### src/rtl/mem_arbiter_pkg.sv
// mem_arbiter_pkg
// Shared types for the unified-memory arbiter.
//   u32_t       : 32-bit address / data word
//   wrstb_t     : 4-bit byte write strobe (all zero means read)
//   arb_state_e : arbiter FSM state (what was issued last cycle)
//   arb_grant_e : combinational grant decision for the current cycle
package mem_arbiter_pkg;

    typedef logic [31:0] u32_t;
    typedef logic [3:0]  wrstb_t;

    localparam wrstb_t WRSTB_READ = 4'b0000;

    typedef enum logic [1:0] {
        ARB_IDLE   = 2'd0,
        ARB_I_RESP = 2'd1,
        ARB_D_RESP = 2'd2
    } arb_state_e;

    typedef enum logic [1:0] {
        GNT_NONE = 2'd0,
        GNT_I    = 2'd1,
        GNT_D    = 2'd2
    } arb_grant_e;

endpackage

### src/rtl/mem_arbiter_sat_counter.sv
// sat_counter
// Saturating up-counter with synchronous clear.
//   clk : clock, rising edge
//   clr : synchronous clear, has priority over inc
//   inc : count enable; the counter sticks at all-ones instead of wrapping
//   cnt : current count
module sat_counter #(
    parameter int W = 16
) (
    input  logic         clk,
    input  logic         clr,
    input  logic         inc,
    output logic [W-1:0] cnt
);

    always_ff @(posedge clk) begin
        if (clr) begin
            cnt <= '0;
        end else if (inc && (cnt != {W{1'b1}})) begin
            cnt <= cnt + W'(1);
        end
    end

endmodule

### src/rtl/mem_arbiter.sv
// mem_arbiter
// Shares one single-port synchronous-read RAM between the instruction-fetch
// port (I) and the data port (D). Each requester raises req and holds its
// address/data until a one-cycle ack; read data is returned with the ack.
//
// Handshake: a requester asserts *_req with stable address (and, for D,
// write data/strobes) and keeps them until *_ack pulses. The access is
// granted combinationally in the cycle it becomes eligible, the memory is
// strobed that same cycle, and the ack (with read data) follows one cycle
// later. The requester must drop req the cycle after ack unless it is
// presenting a new request.
//
// Ports:
//   clk, rst                 clock; synchronous active-high reset
//   i_req/i_addr             instruction read request
//   i_ack/i_rddata           instruction completion pulse + data
//   d_req/d_addr/d_wrdata/d_wrstb  data request (wrstb==0 is a read)
//   d_ack/d_rddata           data completion pulse + read data
//   mem_en/mem_addr/mem_wrdata/mem_wrstb  shared memory port
//   mem_rddata               memory read data, valid the cycle after a read
//   conflict_cnt             saturating count of cycles where both ports
//                            were eligible at once
//   state_dbg                current FSM state, for observation
module mem_arbiter
    import mem_arbiter_pkg::*;
#(
    parameter int CNT_W = 16
) (
    input  logic             clk,
    input  logic             rst,

    input  logic             i_req,
    input  u32_t             i_addr,
    output logic             i_ack,
    output u32_t             i_rddata,

    input  logic             d_req,
    input  u32_t             d_addr,
    input  u32_t             d_wrdata,
    input  wrstb_t           d_wrstb,
    output logic             d_ack,
    output u32_t             d_rddata,

    output logic             mem_en,
    output u32_t             mem_addr,
    output u32_t             mem_wrdata,
    output wrstb_t           mem_wrstb,
    input  u32_t             mem_rddata,

    output logic [CNT_W-1:0] conflict_cnt,
    output arb_state_e       state_dbg
);

    arb_state_e state_q;
    arb_state_e state_d;
    arb_grant_e grant;
    logic       i_elig;
    logic       d_elig;

    // Last address/data driven to the memory; the port holds these when
    // nothing is granted so the bus does not toggle needlessly.
    u32_t       addr_q;
    u32_t       wrdata_q;

    // ------------------------------------------------------------------
    // State register
    // ------------------------------------------------------------------
    always_ff @(posedge clk) begin
        if (rst) begin
            state_q <= ARB_IDLE;
        end else begin
            state_q <= state_d;
        end
    end

    // ------------------------------------------------------------------
    // Eligibility, grant, next state and per-state outputs
    // ------------------------------------------------------------------
    always_comb begin
        i_elig  = 1'b0;
        d_elig  = 1'b0;
        grant   = GNT_NONE;
        state_d = ARB_IDLE;
        i_ack   = 1'b0;
        d_ack   = 1'b0;

        // A port whose access is completing this cycle still has req high
        // for that access, so it must not be granted again yet.
        i_elig = i_req && (state_q != ARB_I_RESP);
        d_elig = d_req && (state_q != ARB_D_RESP);

        // D wins ties; I only goes when D is not eligible.
        if (d_elig) begin
            grant = GNT_D;
        end else if (i_elig) begin
            grant = GNT_I;
        end else begin
            grant = GNT_NONE;
        end

        unique case (grant)
            GNT_I:   state_d = ARB_I_RESP;
            GNT_D:   state_d = ARB_D_RESP;
            default: state_d = ARB_IDLE;
        endcase

        // Acks come from registered state; gating with rst drops an
        // in-flight access when reset lands on its response cycle.
        i_ack = (state_q == ARB_I_RESP) && !rst;
        d_ack = (state_q == ARB_D_RESP) && !rst;
    end

    // ------------------------------------------------------------------
    // Memory port
    // ------------------------------------------------------------------
    always_comb begin
        mem_en     = 1'b0;
        mem_addr   = addr_q;
        mem_wrdata = wrdata_q;
        mem_wrstb  = WRSTB_READ;

        mem_en = (grant != GNT_NONE) && !rst;

        unique case (grant)
            GNT_D: begin
                mem_addr   = d_addr;
                mem_wrdata = d_wrdata;
                mem_wrstb  = rst ? WRSTB_READ : d_wrstb;
            end
            GNT_I: begin
                mem_addr  = i_addr;
                mem_wrstb = WRSTB_READ;
            end
            default: begin
                mem_addr   = addr_q;
                mem_wrdata = wrdata_q;
                mem_wrstb  = WRSTB_READ;
            end
        endcase
    end

    always_ff @(posedge clk) begin
        if (rst) begin
            addr_q   <= '0;
            wrdata_q <= '0;
        end else begin
            addr_q   <= mem_addr;
            wrdata_q <= mem_wrdata;
        end
    end

    // Read data goes straight through; it is only meaningful with the ack.
    assign i_rddata = mem_rddata;
    assign d_rddata = mem_rddata;

    assign state_dbg = state_q;

    // ------------------------------------------------------------------
    // Contention counter
    // ------------------------------------------------------------------
    sat_counter #(
        .W(CNT_W)
    ) u_conflict_cnt (
        .clk(clk),
        .clr(rst),
        .inc(i_elig && d_elig),
        .cnt(conflict_cnt)
    );

endmodule

### config.mk
export PLATFORM = asap7
export DESIGN_NAME = mem_arbiter
export DESIGN_NICKNAME = d
export VERILOG_FILES = /design/src/rtl/mem_arbiter_pkg.sv /design/src/rtl/mem_arbiter_sat_counter.sv /design/src/rtl/mem_arbiter.sv
export SDC_FILE = /design/constraint.sdc
export NUM_CORES = 1
export LEC_CHECK = 0
export ABC_CLOCK_PERIOD_IN_PS = 910
export BUFFER_PORTS_ARGS = -buffer_cell BUFx3_ASAP7_75t_R
export CORE_ASPECT_RATIO = 0.8
export CORE_MARGIN = 1
export CORE_UTILIZATION = 50
export CORNER = WC
export CTS_CLUSTER_DIAMETER = 8
export CTS_CLUSTER_SIZE = 40
export DETAILED_ROUTE_END_ITERATION = 12
export GPL_TIMING_DRIVEN = 0
export PLACE_DENSITY_LB_ADDON = 0.15
export SYNTH_ARGS = -nofsm -noshare
export SYNTH_HDL_FRONTEND = slang
export SYNTH_SLANG_ARGS = --single-unit
### constraint.sdc
# times in ps, capacitances in fF
create_clock -name clk -period 910 [get_ports clk]
set_input_delay 45.5 -clock clk [delete_from_list [all_inputs] [get_ports clk]]
set_output_delay 45.5 -clock clk [all_outputs]
set_load 5 [all_outputs]
==> Implementation_results.wiki, run 1 <==
{| class="wikitable"
! Metric !! Value
|-
| Run status || finished, final reports clean
|-
| Worst slew slack as a fraction of its limit || 0.6435
|-
| Terminus of the critical flop-to-flop path || addr_q[9]
|-
| Worst Clk Skew || 6.718 ps
|-
| Post-synthesis sequential element count || 82
|-
| Slew at the pin with the worst max-slew slack || 114.1 ps
|-
| Worst hold path stage count || 3
|-
| Final cell utilization of the core || 0.7104
|-
| Library cell with the largest summed area after synthesis || DFFHQNx1
|-
| Detailed-route wire length per cell || 2.005 um
|-
| Syn avg cell area || 0.1213 sq um
|-
| Critical Path End Type || output port
|-
| Number of max-slew violations in the final report || 0
|-
| # IOs || 289
|-
| Setup_tns || 0 ps
|-
| Placed wire-length estimate after detailed placement || 1.494 mm
|-
| Clock slew at the register clock pins of the worst setup and hold paths || 38 ps
|-
| Instance count after placement with tap cells included || 901
|-
| Max Clk Rate || 1.646 GHz
|-
| TritonCTS Buffers || 9
|-
| Height of the die || 12.52 um
|-
| Effective utilization at floorplan || 0.5157
|-
| First-pass iteration count of the detailed router || 4
|-
| Worst Reg-to-Reg Cells || 7
|-
| Share of final-layout standard cells stronger than drive strength 1 || 0.7031
|-
| Detail-routed via count per cell || 6.742
|-
| Number of antenna cells inserted || 0
|-
| Drc violations || 0
|-
| Placer's final routability congestion estimate || 0.5711
|-
| Reg2reg start || state_dbg[1]
|-
| Max-cap violations || 0
|-
| Cell count after synthesis || 570
|-
| Startpoint types || flip-flop
|-
| Fraction of synthesis flops using an asynchronous set or reset pin || 0
|-
| Pin count of the biggest net entering global routing || 13
|-
| Part of the Yosys area used for sequential elements || 0.3458
|-
| Vias in the first global route || 6211
|-
| Largest fanout on the critical path || 10
|-
| Count of buffers from port buffering || 255
|-
| Clock period minus worst slack || 607.7 ps
|-
| Detailed Route Iter0 Violations || 166
|-
| Total routed wirelength || 1.841 mm
|-
| Start point of the worst hold path || d_addr[17]
|-
| Warning count from the yosys run || 1
|-
| Overall power after layout || 0.2349 mW
|-
| Placeable Area || 134.1 sq um
|-
| Leakage || 1246 nW
|-
| Total number of H-tree levels || 3
|-
| Hold violation count in the final report || 0
|-
| Biggest area contributors in the synthesized netlist || DFFHQNx1 35%, BUFx2 17%, OA211x2 11%
|-
| Wire length of the first global-routing pass || 2.811 mm
|-
| Top FF cell, synth || DFFHQNx1
|-
| WP data required || 865 ps
|-
| Floorplan die area || 189.6 sq um
|-
| Number of clock sinks seen by CTS || 82
|-
| Commonest cells in the synthesized netlist || 165 x BUFx2, 82 x DFFHQNx1, 67 x OA21x2, 65 x OA211x2, 43 x NAND2x1
|-
| Endpoint arrival time on the critical path || 562 ps
|-
| Count of cell types in the netlist || 29
|-
| Period utilization || 0.6678
|-
| Post-place instance area || 93.66 sq um
|-
| Terminating pin of the worst hold path || addr_q[17]
|-
| Core Rows || 38
|-
| Number of nets with antenna violations after routing || 0
|-
| Cell-by-cell trace of the critical path || INVx2 -> NAND2x1 -> NAND2x1 -> BUFx2 -> BUFx2 -> OA21x2 -> BUFx3
|-
| Number of buffers added for setup after CTS || 0
|-
| Flop-to-flop setup slack || 452 ps
|-
| Post-layout instance count excluding filler cells || 918
|-
| Longest individual stage delay on the worst path || 103 ps
|-
| Nets@finish || 974
|-
| Grt ovf || 0
|-
| Critical path type || flip-flop to output port
|-
| Area fraction of the dominant cell type after synthesis || 0.3458
|-
| TritonCTS clock tree || done
|-
| Library cell with the highest instance count after synthesis || BUFx2
|-
| Overall via count from detail_route || 6189
|-
| Critical-path cell with the highest stage delay || DFFHQNx1
|-
| Worst-case clock buffer depth || 2
|-
| Die extent in x || 15.15 um
|-
| Worst setup slack after placement || 409.4 ps
|-
| Hold Path Class || input pin to flip-flop
|-
| Area growth from synthesis to final layout || 37.77%
|-
| All-layer global routing usage || 0.1157
|-
| Tightest hold margin || 7.262 ps
|-
| Synth Net Count || 706
|-
| Final std cell area, no fill || 95.25 sq um
|-
| VDD IR max || 0.0009036 V
|-
| PwrDens || 2467 mW/mm^2
|-
| Count of endpoints failing setup in the final report || 0
|-
| Setup slack after layout || 302.3 ps
|-
| Clock network latency to the later pin of the worst-skew pair || 94 ps
|-
| Master cell of the clock root buffer || BUFx4
|-
| RSZ-0062 raised after global routing || false
|-
| Area of the mapped netlist || 69.14 sq um
|}
area by class of cell:
cell class                      count  area, sq um
Clock inverter                      2       0.1458
Timing Repair Buffer              257        22.45
Clock buffer                       13        1.298
Sequential cell                    82        23.91
Buffer                            169        12.52
Fill cell                         726        38.83
Multi-Input combinational cell    298        31.77
Inverter                           21       0.9331
Tap cell                           76        2.216
cells in the final DEF, fill, tap and decap left out, types with 2 or more instances in the layout:
cell type  instances
DFFHQNx1          82
AND3x1            12
AO21x1             5
OA211x2           65
OR3x1              5
OA21x2            67
INVx3              2
BUFx6f             2
BUFx2            169
AOI21x1            3
BUFx3            256
BUFx4f             3
OR2x2              5
NOR2x1            33
OR5x1              2
OR4x1              7
AO221x1           31
XNOR2x1            3
NAND2x1           43
BUFx4              9
AND2x2             8
NOR3x1             2
INVx1             20
logic make-up after synthesis:
logic type / synth area share
buf+inv: 0.1946
compound gates: 0.2895
simple gates: 0.1577
flops: 0.3458
xor+xnor: 0.01223
worst max-delay path by stage:
stage	start	end	slack, ps	cells past startpoint
floorplan	state_dbg[1]	mem_addr[17]	471	6
global placement	state_dbg[1]	mem_addr[25]	410	7
detailed placement	state_dbg[1]	mem_addr[25]	409	7
CTS	state_dbg[1]	mem_addr[25]	299	7
global route	state_dbg[1]	mem_addr[25]	275	7
finish	state_dbg[1]	mem_addr[25]	302	7
registers in the layout (all words and copies together) (netlist names):
signal and cells:
addr_q 32, state_dbg 2, u_conflict_cnt.cnt 16, wrdata_q 32
repair_timing:
item / in CTS / in global routing
hold buffers: 2 / 0
endpoints found under the hold margin: 3 / 0
gates resized for setup: 0 / 0
setup endpoints to repair: 0 / 0
layer usage:
layer  GRT usage  vias to the layer above  wire [um]
M7             0                        -          0
M6             0                        0          0
M5       0.05897                        0        172
M4       0.06281                      174        275
M3        0.2201                      505        790
M2        0.2300                     3114        603
M1             -                     2396          -
power breakdown:
part / switching, mW / internal [mW] / total, mW / leakage (nW)
Clock: 0.0272 / 0.0194 / 0.0467 / 22.6
Combinational: 0.0465 / 0.0476 / 0.0951 / 995
Sequential: 0.00260 / 0.0904 / 0.0932 / 228
Total: 0.0763 / 0.157 / 0.235 / 1250
critical path, delay by kind of cell, from the launching register on:
kind | cells | cell delay (ps)
DFF | 1 | 103
AOI/OAI and AO/OA | 1 | 46
and+or+nand+nor | 2 | 104
buffers and inverters | 4 | 211
Power figures use the tool's default switching activity.
==> run 2: changes to the inputs <==
- ABC_CLOCK_PERIOD_IN_PS: 910 -> 520
- CORE_UTILIZATION: 50 -> 43
- clock period: 910 -> 520 ps (I/O delays scaled with it)
==> run 2 against run 1 <==
  * Register-to-register slack worse by 420 ps
  * Total power up 91%
  * Global-route usage down 1.5 points
==> Implementation_results.wiki, run 2 (synthesis gave the netlist of run 1 again) <==
{| class="wikitable"
! Metric !! Value
|-
| Count of endpoints failing setup in the final report || 0
|-
| Pin count of the biggest net entering global routing || 14
|-
| Longest individual stage delay on the worst path || 92 ps
|-
| Overall power after layout || 0.4485 mW
|-
| WP buf/inv || 4
|-
| Total of fill cells in the finished design || 803
|-
| Worst-case clock buffer depth || 2
|-
| Hold violation count in the final report || 0
|-
| Max Clk Rate || 1.988 GHz
|-
| Max-cap violations || 0
|-
| TritonCTS clock tree || done
|-
| Placed wire-length estimate after detailed placement || 1.474 mm
|-
| Placeable Area || 156.6 sq um
|-
| Largest fanout on the critical path || 10
|-
| PwrDens || 4432 mW/mm^2
|-
| Area growth from synthesis to final layout || 46.35%
|-
| Commonest cells after routing, fill and taps aside || 262 x BUFx3, 222 x BUFx2, 82 x DFFHQNx1
|-
| Vias in the first global route || 5879
|-
| Total number of H-tree levels || 3
|-
| Largest registers || addr_q: 32 flops, wrdata_q: 32 flops, u_conflict_cnt.cnt: 16 flops
|-
| Critical path type || flip-flop to output port
|-
| Share of final-layout standard cells stronger than drive strength 1 || 0.7257
|-
| Total routed wirelength || 1.881 mm
|-
| Detailed-route wire length per cell || 1.908 um
|-
| Grt ovf || 0
|-
| Clock period minus worst slack || 503.1 ps
|-
| Master cell of the clock root buffer || BUFx4
|-
| Number of antenna cells inserted || 0
|-
| Critical-path cell with the highest stage delay || DFFHQNx1
|-
| # IOs || 289
|-
| Placer's final routability congestion estimate || 0.5648
|-
| Worst Clk Skew || 5.927 ps
|-
| Floorplan die area || 215.8 sq um
|-
| Number of nets with antenna violations after routing || 0
|-
| WP data required || 494 ps
|-
| Period utilization || 0.9676
|-
| Most frequent standard cell in the layout excluding fill and tap cells || BUFx3
|-
| Wire length of the first global-routing pass || 2.778 mm
|-
| Effective utilization at floorplan || 0.4414
|-
| Endpoint arrival time on the critical path || 477 ps
|-
| Number of max-slew violations in the final report || 0
|-
| Run status || finished, final reports clean
|-
| Detailed Route Iter0 Violations || 169
|-
| Clock network latency to the later pin of the worst-skew pair || 94 ps
|-
| Leakage || 1337 nW
|-
| Final cell utilization of the core || 0.6461
|-
| Clock slew at the register clock pins of the worst setup and hold paths || 37 ps
|-
| Critical Path End Type || output port
|-
| Length of routed M4 wiring || 250 um
|-
| Overall via count from detail_route || 6464
|-
| WL M2 || 680 um
|-
| TritonCTS Buffers || 9
|-
| Detail-routed via count per cell || 6.556
|-
| Crit-path most repeated cell || BUFx6f
|-
| Cell-by-cell trace of the critical path || INVx2 -> OA21x2 -> BUFx6f -> BUFx6f -> NAND2x1 -> OA211x2 -> OR2x2 -> BUFx3
|-
| VDD IR max || 0.002299 V
|-
| First-pass iteration count of the detailed router || 4
|-
| Die extent in x || 16.18 um
|-
| Family with the most delay on the worst path || buffers and inverters
|-
| Drc violations || 0
|-
| Setup_tns || 0 ps
|-
| Startpoint types || flip-flop
|-
| Number of clock sinks seen by CTS || 82
|-
| Count of buffers from port buffering || 255
|-
| WL M3 || 806 um
|-
| Core Rows || 41
|-
| All-layer global routing usage || 0.1002
|-
| Hold Path Class || input pin to flip-flop
|-
| Worst slew slack as a fraction of its limit || 0.6176
|-
| Nets@finish || 1036
|-
| Height of the die || 13.34 um
|-
| Slew at the pin with the worst max-slew slack || 122.4 ps
|}
[run 2: worst register-to-register path: cells and delay by family (launching register included)]
kind | cells | stage delay (ps)
AND/OR/NAND/NOR | 3 | 182
flip-flops | 1 | 103
buffers and inverters | 3 | 116
XOR/XNOR | 1 | 51
AO/OA/AOI/OAI | 1 | 19
[run 2: stage by stage]
stage	setup WS (ps)	std cells	area [sq um]	hold WS, ps
after floorplan	90.54	570	69.14	17.32
after global placement	35.41	907	93.84	50.11
after detailed placement	36.19	907	93.84	49.99
after CTS	2.391	930	96.90	0.06486
after global routing	-0.4117	986	101.2	0.4833
final	16.87	986	101.2	7.509
[run 2: worst paths after layout]
| path | start | to | slack (ps) | depth (start not counted) |
|---|---|---|---|---|
| setup / recovery | state_dbg[1] | mem_addr[17] | 17 | 8 |
| hold / removal | d_addr[11] | addr_q[11] | 8 | 3 |
| setup reg to reg | state_dbg[0] | u_conflict_cnt.cnt[15] | 31 | 8 |
| hold reg to reg | u_conflict_cnt.cnt[11] | u_conflict_cnt.cnt[11] | 91 | 1 |
[run 2: timing repair]
item	4_1_cts	5_1_grt
gates cloned	0	0
gates resized for setup	9	6
hold buffers	6	55
endpoints found under the setup margin	68	55
hold endpoints to repair	5	55
setup buffers	2	1
pin swaps	0	0
[run 2: power breakdown]
part / total [mW] / internal, mW / switching [mW]
combinational: 0.173 / 0.0888 / 0.0834
sequential: 0.163 / 0.158 / 0.00435
clock: 0.113 / 0.0635 / 0.0491
total: 0.448 / 0.310 / 0.137
[run 2: layer usage]
| layer | GRT usage | part of all wire | vias up |
|---|---|---|---|
| M7 | 0 | 0 | - |
| M5 | 0.04694 | 0.076 | 0 |
| M2 | 0.2114 | 0.36 | 3248 |
| M4 | 0.06510 | 0.13 | 161 |
| M6 | 0 | 0 | 0 |
| M3 | 0.1754 | 0.43 | 535 |
| M1 | - | - | 2520 |
[run 2: area by class of cell]
cell class / instances / area, sq um / area share
Multi-Input combinational cell: 298 / 31.89 / 0.3151
Timing Repair Buffer: 319 / 26.97 / 0.2666
Sequential cell: 82 / 23.91 / 0.2363
Buffer: 169 / 12.87 / 0.1272
Tap cell: 82 / 2.391 / 0.02363
Clock buffer: 13 / 2.070 / 0.02046
Inverter: 21 / 0.9331 / 0.009222
Clock inverter: 2 / 0.1458 / 0.001441
